===== config.mk =====
export PLATFORM = asap7
export DESIGN_NAME = pcie_vc_switch_flat
export DESIGN_NICKNAME = d
export VERILOG_FILES = /design/src/rtl/pcie_vc_switch_if.sv /design/src/rtl/pcie_vc_switch.sv /design/src/flat_wrapper.sv
export SDC_FILE = /design/constraint.sdc
export NUM_CORES = 1
export LEC_CHECK = 0
export BUFFER_PORTS_ARGS = -buffer_cell BUFx2_ASAP7_75t_R
export CELL_PAD_IN_SITES_DETAIL_PLACEMENT = 1
export CELL_PAD_IN_SITES_GLOBAL_PLACEMENT = 2
export CORE_MARGIN = 3
export CORE_UTILIZATION = 45
export CORNER = TC
export DETAILED_ROUTE_END_ITERATION = 16
export GPL_ROUTABILITY_DRIVEN = 1
export PLACE_DENSITY = 0.83
export SYNTH_ARGS = -nofsm -noshare
export SYNTH_HDL_FRONTEND = slang
export SYNTH_SLANG_ARGS = --single-unit

===== constraint.sdc =====
# times in ps, capacitances in fF
create_clock -name clk -period 1375 [get_ports clk]
set_input_delay 275 -clock clk [delete_from_list [all_inputs] [get_ports clk]]
set_output_delay 275 -clock clk [all_outputs]
set_load 3 [all_outputs]

===== src/rtl/pcie_vc_switch_if.sv =====
`default_nettype none
// ============================================================================
// Module   : pcie_vc_switch_if
// Brief    : Control, data and status bundle of the pcie_vc_switch block.
// Revision : 1.0 - initial release
// ============================================================================
interface pcie_vc_switch_if #(
  parameter int DATA_W     = 12,
  parameter int NUM_VC     = 4,
  parameter int FIFO_DEPTH = 8,
  parameter int CNT_W      = 5
);
  localparam int VC_W = $clog2(NUM_VC);
  localparam int TH_W = $clog2(FIFO_DEPTH) + 1;

  logic                     init;
  logic [TH_W-1:0]          umbral_L;
  logic [TH_W-1:0]          umbral_H;
  logic                     push;
  logic [DATA_W-1:0]        data_in;
  logic [NUM_VC-1:0]        pop;
  logic                     req;
  logic [VC_W:0]            idx;
  logic [NUM_VC*DATA_W-1:0] data_out;
  logic [NUM_VC-1:0]        valid_out;
  logic [NUM_VC-1:0]        almost_empty;
  logic [NUM_VC-1:0]        almost_full;
  logic                     ingress_full;
  logic                     idle;
  logic [1:0]               state;
  logic                     err_push;
  logic                     err_pop;
  logic [CNT_W-1:0]         cnt_out;
  logic                     cnt_valid;

  modport master (
    output init, umbral_L, umbral_H, push, data_in, pop, req, idx,
    input  data_out, valid_out, almost_empty, almost_full, ingress_full,
           idle, state, err_push, err_pop, cnt_out, cnt_valid
  );

  modport slave (
    input  init, umbral_L, umbral_H, push, data_in, pop, req, idx,
    output data_out, valid_out, almost_empty, almost_full, ingress_full,
           idle, state, err_push, err_pop, cnt_out, cnt_valid
  );
endinterface
`default_nettype wire


===== src/rtl/pcie_vc_switch.sv =====
`default_nettype none
// ============================================================================
// Module   : pcie_vc_switch
// Brief    : Ingress FIFO routed by destination MSBs into NUM_VC egress FIFOs
//            with threshold flags, backpressure and per-channel word counters.
// Revision : 1.0 - initial release
// ============================================================================
module pcie_vc_switch #(
  parameter int DATA_W     = 12,
  parameter int NUM_VC     = 4,
  parameter int FIFO_DEPTH = 8,
  parameter int CNT_W      = 5
) (
  input  wire logic       clk,
  input  wire logic       reset,
  pcie_vc_switch_if.slave bus
);
  localparam int c_VC_W  = $clog2(NUM_VC);
  localparam int c_PTR_W = $clog2(FIFO_DEPTH);
  localparam int c_TH_W  = c_PTR_W + 1;
  localparam logic [c_TH_W-1:0] c_DEPTH  = c_TH_W'(FIFO_DEPTH);
  localparam logic [c_TH_W-1:0] c_TH_L0  = c_TH_W'(1);
  localparam logic [c_TH_W-1:0] c_TH_H0  = c_TH_W'(FIFO_DEPTH - 1);
  localparam logic [c_VC_W:0]   c_NUM_VC = (c_VC_W + 1)'(NUM_VC);

  typedef enum logic [1:0] {
    ST_RESET  = 2'd0,
    ST_INIT   = 2'd1,
    ST_IDLE   = 2'd2,
    ST_ACTIVE = 2'd3
  } state_t;

  state_t r_state;
  state_t w_state_nxt;

  logic [c_TH_W-1:0] r_th_l;
  logic [c_TH_W-1:0] r_th_h;
  logic              r_err_push;
  logic              r_err_pop;
  logic [CNT_W-1:0]  r_cnt_out;
  logic              r_cnt_valid;

  logic [DATA_W-1:0] r_in_mem [FIFO_DEPTH];
  logic [c_PTR_W-1:0] r_in_wr;
  logic [c_PTR_W-1:0] r_in_rd;
  logic [c_TH_W-1:0]  r_in_cnt;

  logic [NUM_VC*c_TH_W-1:0] w_eg_cnt_flat;
  logic [NUM_VC*CNT_W-1:0]  w_words_flat;
  logic [NUM_VC-1:0]        w_eg_nonempty;
  logic [NUM_VC-1:0]        w_pop_err;

  logic               w_run;
  logic [DATA_W-1:0]  w_head;
  logic [c_VC_W-1:0]  w_dest;
  logic [c_TH_W-1:0]  w_dst_cnt;
  logic               w_dispatch;
  logic               w_in_full;
  logic               w_push_ok;
  logic               w_any_nonempty;

  assign w_run          = (r_state == ST_IDLE) || (r_state == ST_ACTIVE);
  assign w_head         = r_in_mem[r_in_rd];
  assign w_dest         = w_head[DATA_W-1 -: c_VC_W];
  assign w_dst_cnt      = w_eg_cnt_flat[w_dest*c_TH_W +: c_TH_W];
  assign w_in_full      = (r_in_cnt == c_DEPTH);
  // Head-of-line blocking: a stalled head holds every word behind it.
  assign w_dispatch     = w_run && (r_in_cnt != '0) && (w_dst_cnt < r_th_h) &&
                          (w_dst_cnt < c_DEPTH);
  assign w_push_ok      = bus.push && w_run && (!w_in_full || w_dispatch);
  assign w_any_nonempty = (r_in_cnt != '0) || (|w_eg_nonempty);

  always_ff @(posedge clk or negedge reset) begin
    if (!reset) r_state <= ST_RESET;
    else        r_state <= w_state_nxt;
  end

  always_comb begin
    w_state_nxt = r_state;
    case (r_state)
      ST_RESET:  w_state_nxt = ST_INIT;
      ST_INIT:   if (!bus.init) w_state_nxt = ST_IDLE;
      ST_IDLE: begin
        if (bus.init)                           w_state_nxt = ST_INIT;
        else if (bus.push || w_any_nonempty)    w_state_nxt = ST_ACTIVE;
      end
      ST_ACTIVE: begin
        if (bus.init)                           w_state_nxt = ST_INIT;
        else if (!w_any_nonempty && !bus.push)  w_state_nxt = ST_IDLE;
      end
      default:   w_state_nxt = ST_RESET;
    endcase
  end

  always_ff @(posedge clk) begin
    if (w_push_ok) r_in_mem[r_in_wr] <= bus.data_in;
  end

  always_ff @(posedge clk or negedge reset) begin
    if (!reset) begin
      r_in_wr    <= '0;
      r_in_rd    <= '0;
      r_in_cnt   <= '0;
      r_err_push <= 1'b0;
    end else begin
      if (w_push_ok)  r_in_wr <= r_in_wr + c_PTR_W'(1);
      if (w_dispatch) r_in_rd <= r_in_rd + c_PTR_W'(1);
      case ({w_push_ok, w_dispatch})
        2'b10:   r_in_cnt <= r_in_cnt + c_TH_W'(1);
        2'b01:   r_in_cnt <= r_in_cnt - c_TH_W'(1);
        default: r_in_cnt <= r_in_cnt;
      endcase
      if (bus.push && !w_push_ok) r_err_push <= 1'b1;
    end
  end

  genvar c;
  generate
    for (c = 0; c < NUM_VC; c++) begin : g_vc
      logic [DATA_W-1:0]  r_mem [FIFO_DEPTH];
      logic [c_PTR_W-1:0] r_wr;
      logic [c_PTR_W-1:0] r_rd;
      logic [c_TH_W-1:0]  r_cnt;
      logic [DATA_W-1:0]  r_dout;
      logic               r_vld;
      logic [CNT_W-1:0]   r_words;
      logic               w_in;
      logic               w_pop_en;
      logic               w_pop_ok;

      assign w_in     = w_dispatch && (w_dest == c_VC_W'(c));
      assign w_pop_en = bus.pop[c] && (r_state != ST_RESET);
      assign w_pop_ok = w_pop_en && (r_cnt != '0);

      always_ff @(posedge clk) begin
        if (w_in) r_mem[r_wr] <= w_head;
      end

      always_ff @(posedge clk or negedge reset) begin
        if (!reset) begin
          r_wr    <= '0;
          r_rd    <= '0;
          r_cnt   <= '0;
          r_dout  <= '0;
          r_vld   <= 1'b0;
          r_words <= '0;
        end else begin
          r_vld <= w_pop_ok;
          if (w_in) r_wr <= r_wr + c_PTR_W'(1);
          if (w_pop_ok) begin
            r_dout  <= r_mem[r_rd];
            r_rd    <= r_rd + c_PTR_W'(1);
            r_words <= r_words + CNT_W'(1);
          end
          case ({w_in, w_pop_ok})
            2'b10:   r_cnt <= r_cnt + c_TH_W'(1);
            2'b01:   r_cnt <= r_cnt - c_TH_W'(1);
            default: r_cnt <= r_cnt;
          endcase
        end
      end

      assign w_pop_err[c]                      = w_pop_en && (r_cnt == '0);
      assign w_eg_nonempty[c]                  = (r_cnt != '0);
      assign w_eg_cnt_flat[c*c_TH_W +: c_TH_W] = r_cnt;
      assign w_words_flat[c*CNT_W +: CNT_W]    = r_words;
      assign bus.data_out[c*DATA_W +: DATA_W]  = r_dout;
      assign bus.valid_out[c]                  = r_vld;
      assign bus.almost_empty[c]               = (r_cnt <= r_th_l);
      assign bus.almost_full[c]                = (r_cnt >= r_th_h);
    end
  endgenerate

  always_ff @(posedge clk or negedge reset) begin
    if (!reset) begin
      r_th_l      <= c_TH_L0;
      r_th_h      <= c_TH_H0;
      r_err_pop   <= 1'b0;
      r_cnt_out   <= '0;
      r_cnt_valid <= 1'b0;
    end else begin
      if ((r_state == ST_INIT) && bus.init) begin
        r_th_l <= bus.umbral_L;
        r_th_h <= bus.umbral_H;
      end
      if (|w_pop_err) r_err_pop <= 1'b1;
      // Counters are sampled before any same-edge pop increments them.
      if (bus.req) begin
        if (bus.idx < c_NUM_VC) begin
          r_cnt_out   <= w_words_flat[bus.idx[c_VC_W-1:0]*CNT_W +: CNT_W];
          r_cnt_valid <= 1'b1;
        end else begin
          r_cnt_out   <= '0;
          r_cnt_valid <= 1'b0;
        end
      end else begin
        r_cnt_valid <= 1'b0;
      end
    end
  end

  assign bus.ingress_full = w_in_full;
  assign bus.idle         = (r_state == ST_IDLE);
  assign bus.state        = r_state;
  assign bus.err_push     = r_err_push;
  assign bus.err_pop      = r_err_pop;
  assign bus.cnt_out      = r_cnt_out;
  assign bus.cnt_valid    = r_cnt_valid;
endmodule
`default_nettype wire


===== src/flat_wrapper.sv =====
// flat-port wrapper written by rule: the top's interface ports become plain ports
module pcie_vc_switch_flat 
#(
  parameter int DATA_W     = 12,
  parameter int NUM_VC     = 4,
  parameter int FIFO_DEPTH = 8,
  parameter int CNT_W      = 5
)
  (clk, reset, bus_init, bus_umbral_L, bus_umbral_H, bus_push, bus_data_in, bus_pop, bus_req, bus_idx, bus_data_out, bus_valid_out, bus_almost_empty, bus_almost_full, bus_ingress_full, bus_idle, bus_state, bus_err_push, bus_err_pop, bus_cnt_out, bus_cnt_valid);
  pcie_vc_switch_if #(.DATA_W(DATA_W), .NUM_VC(NUM_VC), .FIFO_DEPTH(FIFO_DEPTH), .CNT_W(CNT_W)) bus_i ();
  input  wire logic clk;
  input  wire logic reset;
  input wire logic [$bits(bus_i.init)-1:0] bus_init;
  input wire logic [$bits(bus_i.umbral_L)-1:0] bus_umbral_L;
  input wire logic [$bits(bus_i.umbral_H)-1:0] bus_umbral_H;
  input wire logic [$bits(bus_i.push)-1:0] bus_push;
  input wire logic [$bits(bus_i.data_in)-1:0] bus_data_in;
  input wire logic [$bits(bus_i.pop)-1:0] bus_pop;
  input wire logic [$bits(bus_i.req)-1:0] bus_req;
  input wire logic [$bits(bus_i.idx)-1:0] bus_idx;
  output wire logic [$bits(bus_i.data_out)-1:0] bus_data_out;
  output wire logic [$bits(bus_i.valid_out)-1:0] bus_valid_out;
  output wire logic [$bits(bus_i.almost_empty)-1:0] bus_almost_empty;
  output wire logic [$bits(bus_i.almost_full)-1:0] bus_almost_full;
  output wire logic [$bits(bus_i.ingress_full)-1:0] bus_ingress_full;
  output wire logic [$bits(bus_i.idle)-1:0] bus_idle;
  output wire logic [$bits(bus_i.state)-1:0] bus_state;
  output wire logic [$bits(bus_i.err_push)-1:0] bus_err_push;
  output wire logic [$bits(bus_i.err_pop)-1:0] bus_err_pop;
  output wire logic [$bits(bus_i.cnt_out)-1:0] bus_cnt_out;
  output wire logic [$bits(bus_i.cnt_valid)-1:0] bus_cnt_valid;
  assign bus_i.init = bus_init;
  assign bus_i.umbral_L = bus_umbral_L;
  assign bus_i.umbral_H = bus_umbral_H;
  assign bus_i.push = bus_push;
  assign bus_i.data_in = bus_data_in;
  assign bus_i.pop = bus_pop;
  assign bus_i.req = bus_req;
  assign bus_i.idx = bus_idx;
  assign bus_data_out = bus_i.data_out;
  assign bus_valid_out = bus_i.valid_out;
  assign bus_almost_empty = bus_i.almost_empty;
  assign bus_almost_full = bus_i.almost_full;
  assign bus_ingress_full = bus_i.ingress_full;
  assign bus_idle = bus_i.idle;
  assign bus_state = bus_i.state;
  assign bus_err_push = bus_i.err_push;
  assign bus_err_pop = bus_i.err_pop;
  assign bus_cnt_out = bus_i.cnt_out;
  assign bus_cnt_valid = bus_i.cnt_valid;
  pcie_vc_switch #(.DATA_W(DATA_W), .NUM_VC(NUM_VC), .FIFO_DEPTH(FIFO_DEPTH), .CNT_W(CNT_W)) u_core (.clk(clk), .reset(reset), .bus(bus_i));
endmodule

# Word level (Yosys, flattened, before mapping)
# Memories as Yosys holds them, arrays and structs flattened. A register that Yosys moved wholly into a read port is not among the register bits.
# Index checks and enable logic that the tools add are counted.
[word_totals]
reg_bits = 92
ramBits = 480
inputBits = 32
wordCells = 173
mem_count = 5
[mem_list]
columns = ["name", "depth", "word_bits", "read_ports", "rd_ports_with_merged_regs", "write_ports", "line_no", "rtl"]
rows = [
  ["u_core.g_vc[0].r_mem", 8, 12, 1, 1, 1, "pcie_vc_switch.sv:120", "logic [DATA_W-1:0] r_mem [FIFO_DEPTH];"],
  ["u_core.g_vc[1].r_mem", 8, 12, 1, 1, 1, "pcie_vc_switch.sv:120", ""],
  ["u_core.g_vc[2].r_mem", 8, 12, 1, 1, 1, "pcie_vc_switch.sv:120", ""],
  ["u_core.g_vc[3].r_mem", 8, 12, 1, 1, 1, "pcie_vc_switch.sv:120", ""],
  ["u_core.r_in_mem", 8, 12, 1, 0, 1, "pcie_vc_switch.sv:43", "logic [DATA_W-1:0] r_in_mem [FIFO_DEPTH];"],
]
[op_classes]
addsub = 24
mul = 1
n_lt_le_gt_ge = 11
eq_ne = 20
n_shift = 2
n_mux = 24
reduce_logical = 56
[op_table]
columns = ["cell", "n"]
rows = [
  ["$pmux W4 S2", 5],
  ["$add A3 B1 Y3 const B", 10],
  ["$logic_and A1 B1 Y1", 24],
  ["$add A4 B1 Y4 const B", 5],
  ["$add A5 B1 Y5 const B", 4],
  ["$reduce_bool A4 Y1", 5],
  ["$shiftx A20 B6 Y5", 1],
  ["$sub A4 B1 Y4 const B", 5],
  ["$eq A2 B2 Y1 const B", 9],
  ["$ge A4 B4 Y1", 4],
  ["$le A4 B4 Y1", 4],
  ["$logic_not A4 Y1", 4],
  ["$shiftx A16 B5 Y4", 1],
  ["$eq A2 B1 Y1 const B", 7],
  ["$mux W1", 12],
  ["$reduce_bool A2 Y1", 6],
  ["$mux W2", 5],
  ["$logic_not A1 Y1", 8],
  ["$pmux W2 S4", 1],
  ["$reduce_or A4 Y1", 2],
  ["$mul A2 B3 Y5 const B", 1],
  ["$mux W5", 1],
  ["$eq A4 B4 Y1 const B", 1],
  ["$logic_not A2 Y1", 2],
  ["8 further kinds", 11],
]

# Longest topological paths before layout
[depth]
word_depth = 9
ltp_mapped = 20
mapped_depth_nobuf = 15

# Worst setup path before layout
# Ideal clock, no wire load.
[synth_path]
path_type = "flip-flop to flip-flop"
start = "register u_core.r_in_rd[1]"
end = "register u_core.g_vc[0].r_cnt[2]"
setup_time_ps = 19.6
arrival_ps = 562.6
required_time_ps = 1355.4
setup_slack_ps = 792.9
stages_incl_launch_ff = 18
path_buffers = 4
synth_period_minus_slack_ps = 582.1
path_cell_list = "DFFASRHQNx1 > BUFx3 > OA211x2 > OR3x1 > AND2x4 > OA21x2 > OA33x2 > OA211x2 > BUFx6f > BUFx12f > OAI21x1 > BUFx3 > AND2x2 > FAx1 > INVx1 > OR3x1 > AO21x1 > OA211x2"
[synth_via]
elab_chain_cells = 8
elab_cells_between_ends = 12
classes_between = "order compare: 2; eq/ne: 2; shift: 1; mux: 1; reduce/logical: 5; memory: 1"
[synth_rtl]
columns = ["element", "line_no", "rtl"]
rows = [
  ["start: declaration", "pcie_vc_switch.sv:45", "logic [c_PTR_W-1:0] r_in_rd;"],
  ["start signal: assignment", "pcie_vc_switch.sv:107", "if (w_dispatch) r_in_rd <= r_in_rd + c_PTR_W'(1);"],
  ["$mem_v2 Z8 W12 *", "-", ""],
  ["$shiftx A16 B5 Y4", "pcie_vc_switch.sv:65", "assign w_dst_cnt = w_eg_cnt_flat[w_dest*c_TH_W +: c_TH_W];"],
  ["$lt A4 B4 Y1", "pcie_vc_switch.sv:68", "assign w_dispatch = w_run && (r_in_cnt != '0) && (w_dst_cnt < r_th_h) &&"],
  ["$logic_and A1 B1 Y1 (2 in series)", "pcie_vc_switch.sv:68", ""],
  ["$logic_and A1 B1 Y1 *", "pcie_vc_switch.sv:131", "assign w_in = w_dispatch && (w_dest == c_VC_W'(c));"],
  ["$eq A2 B1 Y1 or $eq A2 B2 Y1 (tied branches)", "pcie_vc_switch.sv:155", "case ({w_in, w_pop_ok})"],
  ["$pmux W4 S2 or $reduce_bool A2 Y1 (tied branches)", "-", ""],
  ["end signal: assignment", "pcie_vc_switch.sv:156", "2'b10: r_cnt <= r_cnt + c_TH_W'(1);"],
  ["end signal: assignment", "pcie_vc_switch.sv:157", "2'b01: r_cnt <= r_cnt - c_TH_W'(1);"],
  ["end signal: assignment", "pcie_vc_switch.sv:158", "default: r_cnt <= r_cnt;"],
  ["end: declaration", "pcie_vc_switch.sv:123", "logic [c_TH_W-1:0] r_cnt;"],
]
# Every way passes the cells marked *; elsewhere a longest branch is shown, timed or not.
# A chain may end at the register's enable or synchronous reset.

# Worst setup path in the final report
[layout_path]
start = "register u_core.r_in_rd[2]"
end = "memory u_core.g_vc[1].r_mem[1][5]"
[layout_via]
elab_chain_cells = 8
elab_cells_between_ends = 10
classes_between = "order compare: 2; eq/ne: 1; shift: 1; mux: 2; reduce/logical: 3; memory: 1"
[layout_rtl]
columns = ["element", "line_no", "rtl"]
rows = [
  ["$mem_v2 Z8 W12 *", "-", ""],
  ["$shiftx A16 B5 Y4", "pcie_vc_switch.sv:65", ""],
  ["$lt A4 B4 Y1", "pcie_vc_switch.sv:68", ""],
  ["$logic_and A1 B1 Y1 (2 in series)", "pcie_vc_switch.sv:68", ""],
  ["$logic_and A1 B1 Y1", "pcie_vc_switch.sv:131", ""],
  ["$mux W1", "pcie_vc_switch.sv:136", "if (w_in) r_mem[r_wr] <= w_head;"],
  ["$mux W1 (not written as such)", "pcie_vc_switch.sv:136", ""],
  ["end: declaration", "pcie_vc_switch.sv:120", ""],
]
# Marks and branches as above.

==> flow_summary_export.csv <==
group,metric,value,unit
timing,finalSetupTns,0,ps
timing,grt_setup_unrepaired,"no",
grt,m3_usage,18.41,%
grt,grtUsagem2,20.65,%
layout,finish.net_count,3371,
synth,cell_taking_the_most_area_after_synthesis,"DFFHQNx1_ASAP7_75t_R",
clock_network,tritoncts_clock_tree,"built",
worst_hold_path,type_of_the_most_critical_hold_path,"reg2reg",
clock_network,cts_repair_resize_count,0,
die,placement_rows,114,
synth,post-synth-top-area-fraction,31.85,%
placed_design,dp.cells,3582,
critical_path,setup.worst_path.class,"reg2reg",
layout,insertedDiodeCount,0,
synth,main_area_contributors_after_synthesis,"DFFHQNx1_ASAP7_75t_R (32%), DFFASRHQNx1_ASAP7_75t_R (12%), OA211x2_ASAP7_75t_R (7.1%), AOI21x1_ASAP7_75t_R (7.0%), AND3x1_ASAP7_75t_R (5.4%)",
layout,sequential_cell_area,193.0,um^2
pwr,total_leakage_power,381.8,nW
synth,post_synth.cell_area_avg,0.1328,um^2
die,die-width,37.25,um
pwr,vdd_ir_drop_max,2.012,mV
route,detailedRoute.firstPassIterationCount,6,
pwr,swShare,40.55,%
route,wl_m3,5269,um
synth,mapped_area,439.5,um^2
die,die_ht,37.25,um
pwr,power_frac_clock,16.2,%
layout,n_fill_cell,6060,
critical_path,timing.critical_path.arrival,850,ps
synth,synth_cells,3310,
clock_network,clk_path_buf_depth,3,
critical_path,critical_path.startpoint_type,"register",
critical_path,timing.rr.end,"u_core.g_vc[1].r_mem[1][5]",
pwr,internal_power_component,1.552,mW
clock_network,cts-hold-fix-buffers,0,
outcome,run_status,"finished, final reports clean",
route,post-route-drc-count,0,
timing,timing.final.hold_violations,0,
die,design.die.area,0.001388,mm^2
flow_run,maxCapViolations,0,
pwr,fraction_of_power_consumed_by_combinational_cells,45.0,%
critical_path,crit_path_start,"u_core.r_in_rd[2]",
route,wl,10500,um
route,viasPerCell,8.128,
grt,wire_length_of_the_first_global_routing_pass,15750,um
route,wl_m2,4280,um
pwr,sequentialPowerShare,38.8,%
grt,gr-usage-m4,1.714,%
critical_path,timing.reg2reg.setup_slack,602,ps
synth,synth-warning-count,1,
placed_design,detailed_place_hpwl,6910,um
pwr,p_per_area,5717,mW/mm^2
synth,synth_seq_cells,620,
placed_design,io_buffer_count,103,
critical_path,timing.reg2reg.worst_path_depth,11,
critical_path,end_kind,"register",
timing,clock.fmax,1.293,GHz
timing,setup_viol,0,
route,drt_first_iter_violations,711,
clock_network,clk_pin_slew_worst_paths,17,ps
die,boundary_pin_count,104,
pwr,p_switching,1.058,mW
route,via_count,29630,
route,m4RoutedLength,723,um
synth,share_of_synthesized_area_occupied_by_flip_flops_and_latches,43.93,%
grt,grt_max_degree,85,
critical_path,worst_path_fanout_max,43,
grt,grt_remaining_overflow,0,
placed_design,globalplace.congestion,0.5681,
route,drt.antenna.violating_nets,0,
die,core,960.7,um^2
layout,number_of_cells_in_the_finished_layout_apart_from_fillers,3646,
timing,final.setup_skew,11.22,ps
layout,layout-drive-gt1-share,24.02,%
grt,grt.total_usage,8.726,%
layout,multi_input_comb_area,204.6,um^2
timing,final-max-slew-violation-count,0,
clock_network,clock_tree.root_cell,"BUFx8_ASAP7_75t_R",
grt,busiest_layer,"M2",
clock_network,cts_setup_buffers,0,
clock_network,clock_sinks,620,
die,start_util,45.74,%
critical_path,cp_data_required_time,1452,ps
timing,slew_headroom,20.61,%
layout,synthToLayoutAreaGrowth,3.908,%
critical_path,r2r_start,"u_core.r_in_rd[2]",
clock_network,number_of_buffers_created_by_cts,36,
timing,final_min_period_over_clock_period,56.25,%
synth,synth.distinct_cells,43,
timing,worst-slew-pin-transition,254.1,ps
route,routed_wire_length_per_instance,2.878,um
clock_network,clkLatencyLatePin,96,ps
critical_path,crit_path_end,"u_core.g_vc[1].r_mem[1][5]",
grt,first_global_vias,27240,
clock_network,htree_num_levels,2,
timing,layout_min_cycle_time,773.4,ps
cells by family after synthesis:
family,count (synthesis),share of synthesized area (%)
simple gates,870,17.71
fa+ha+maj,29,0.9489
xor+xnor,51,1.875
compound gates,1029,26.01
flops,620,43.93
other cells,1,0.009953
buf+inv,710,9.515
Yosys cell counts (all sizes together):
| cell type | n |
|---|---|
| FA | 5 |
| AND3 | 273 |
| XOR2 | 8 |
| OAI22 | 48 |
| OR2 | 12 |
| AND4 | 26 |
| OA21 | 66 |
| AO221 | 2 |
| BUF | 286 |
| OA221 | 1 |
| OR5 | 3 |
| NOR2 | 43 |
| OR4 | 9 |
| AO32 | 49 |
| OA31 | 1 |
| AOI211 | 4 |
| AO21 | 246 |
| NAND2 | 264 |
| XNOR2 | 43 |
| OAI21 | 71 |
| INV | 424 |
| AOI22 | 2 |
| AOI21 | 265 |
| MAJ | 24 |
| DFFHQN | 480 |
| AO22 | 3 |
| TIEHI | 1 |
| AND5 | 1 |
| OA211 | 269 |
| AO211 | 1 |
| OR3 | 86 |
| AND2 | 153 |
| DFFASRHQN | 140 |
| OA33 | 1 |
power by group through the flow:
stage | Clock, mW | Sequential (mW) | Combinational (mW)
floorplan | 0 | 0.990 | 1.03
global placement | 0 | 1.03 | 1.16
detailed placement | 0 | 1.03 | 1.18
CTS | 0.426 | 1.02 | 1.18
global route | 0.441 | 1.03 | 1.23
finish | 0.423 | 1.01 | 1.17
cell type report:
| type | instances | share of cell area (%) |
|---|---|---|
| Multi-Input combinational cell | 1979 | 44.80 |
| Sequential cell | 620 | 42.27 |
| Inverter | 424 | 4.061 |
| Clock buffer | 55 | 3.222 |
| Timing Repair Buffer | 133 | 2.251 |
| Tap cell | 286 | 1.826 |
| Tie cell | 140 | 1.341 |
| Clock inverter | 9 | 0.2267 |
layout by cell type (no fill, tap or decap), types with 3 or more instances in the layout:
| cell type | count |
|---|---|
| AND3x1_ASAP7_75t_R | 273 |
| NAND2x1_ASAP7_75t_R | 249 |
| OR2x2_ASAP7_75t_R | 12 |
| DFFHQNx1_ASAP7_75t_R | 480 |
| BUFx3_ASAP7_75t_R | 28 |
| BUFx2_ASAP7_75t_R | 109 |
| AND2x2_ASAP7_75t_R | 151 |
| NOR2x1_ASAP7_75t_R | 41 |
| AO21x2_ASAP7_75t_R | 18 |
| BUFx8_ASAP7_75t_R | 5 |
| INVx1_ASAP7_75t_R | 424 |
| OA211x2_ASAP7_75t_R | 269 |
| DFFASRHQNx1_ASAP7_75t_R | 140 |
| XNOR2x1_ASAP7_75t_R | 4 |
| OR5x1_ASAP7_75t_R | 3 |
| FAx1_ASAP7_75t_R | 5 |
| TIEHIx1_ASAP7_75t_R | 140 |
| AO21x1_ASAP7_75t_R | 228 |
| AO22x1_ASAP7_75t_R | 3 |
| BUFx24_ASAP7_75t_R | 5 |
| BUFx4f_ASAP7_75t_R | 4 |
| AO32x1_ASAP7_75t_R | 49 |
| AOI21x1_ASAP7_75t_R | 265 |
| BUFx16f_ASAP7_75t_R | 32 |
| XOR2x2_ASAP7_75t_R | 8 |
| MAJx2_ASAP7_75t_R | 24 |
| AOI211x1_ASAP7_75t_R | 4 |
| OAI22x1_ASAP7_75t_R | 48 |
| NAND2x2_ASAP7_75t_R | 15 |
| AND4x1_ASAP7_75t_R | 26 |
| OR4x1_ASAP7_75t_R | 9 |
| OA21x2_ASAP7_75t_R | 66 |
| OR3x1_ASAP7_75t_R | 86 |
| XNOR2x2_ASAP7_75t_R | 39 |
| INVx3_ASAP7_75t_R | 3 |
| OAI21x1_ASAP7_75t_R | 71 |
metrics by stage:
stage / worst slack (ps) / power (mW) / util, % / cell area [um^2] / hold slack (ps)
2_1_floorplan: 792.9 / 2.020 / - / 445.5 / 47.87
3_3_place_gp: 620.8 / 2.191 / 45.89 / 440.9 / 48.70
3_5_place_dp: 607.3 / 2.212 / 45.89 / 440.9 / 49.66
4_1_cts: 605.2 / 2.622 / 47.53 / 456.6 / 50.03
5_1_grt: 576.4 / 2.701 / 47.53 / 456.6 / 50.44
6_report: 601.6 / 2.611 / 47.53 / 456.6 / 49.57
state kept, by name, summed over array words and instances, names as in the netlist, 5 cells and up:
| signal | count |
|---|---|
| u_core.g_vc.r_mem | 384 |
| u_core.r_in_mem | 96 |
| u_core.g_vc.r_dout | 48 |
| u_core.g_vc.r_words | 20 |
| u_core.g_vc.r_cnt | 16 |
| u_core.g_vc.r_rd | 12 |
| u_core.g_vc.r_wr | 12 |
| u_core.bus.cnt_out | 5 |
worst max-delay path, cell delays in order (launching register included):
cell	delay, ps
DFFASRHQNx1_ASAP7_75t_R	128
INVx1_ASAP7_75t_R	84
AND2x2_ASAP7_75t_R	49
AO21x1_ASAP7_75t_R	43
OA21x2_ASAP7_75t_R	32
OA21x2_ASAP7_75t_R	26
OA33x2_ASAP7_75t_R	40
OA211x2_ASAP7_75t_R	66
OA21x2_ASAP7_75t_R	69
BUFx3_ASAP7_75t_R	65
NAND2x1_ASAP7_75t_R	82
OA21x2_ASAP7_75t_R	38
metal layers:
layer  part of all wire, %  up-vias
M2                      41    17100
M1                       -    11070
M3                      50     1308
M7                       0        -
M4                     6.9      160
M6                       0        0
M5                     2.1        0
worst min path at each step:
stage	startpoint	endpoint	slack (ps)	cells past startpoint
after floorplan	u_core.g_vc[2].r_mem[2][10]	u_core.g_vc[2].r_mem[2][10]	48	1
after global placement	u_core.g_vc[2].r_mem[2][10]	u_core.g_vc[2].r_mem[2][10]	49	1
after detailed placement	u_core.g_vc[3].r_mem[6][11]	u_core.g_vc[3].r_mem[6][11]	50	1
after CTS	u_core.g_vc[2].r_mem[3][10]	u_core.g_vc[2].r_mem[3][10]	50	1
after global routing	u_core.g_vc[3].r_mem[6][11]	u_core.g_vc[3].r_mem[6][11]	50	1
final	u_core.g_vc[3].r_mem[6][11]	u_core.g_vc[3].r_mem[6][11]	50	1
(Power assumes the default switching activity.)
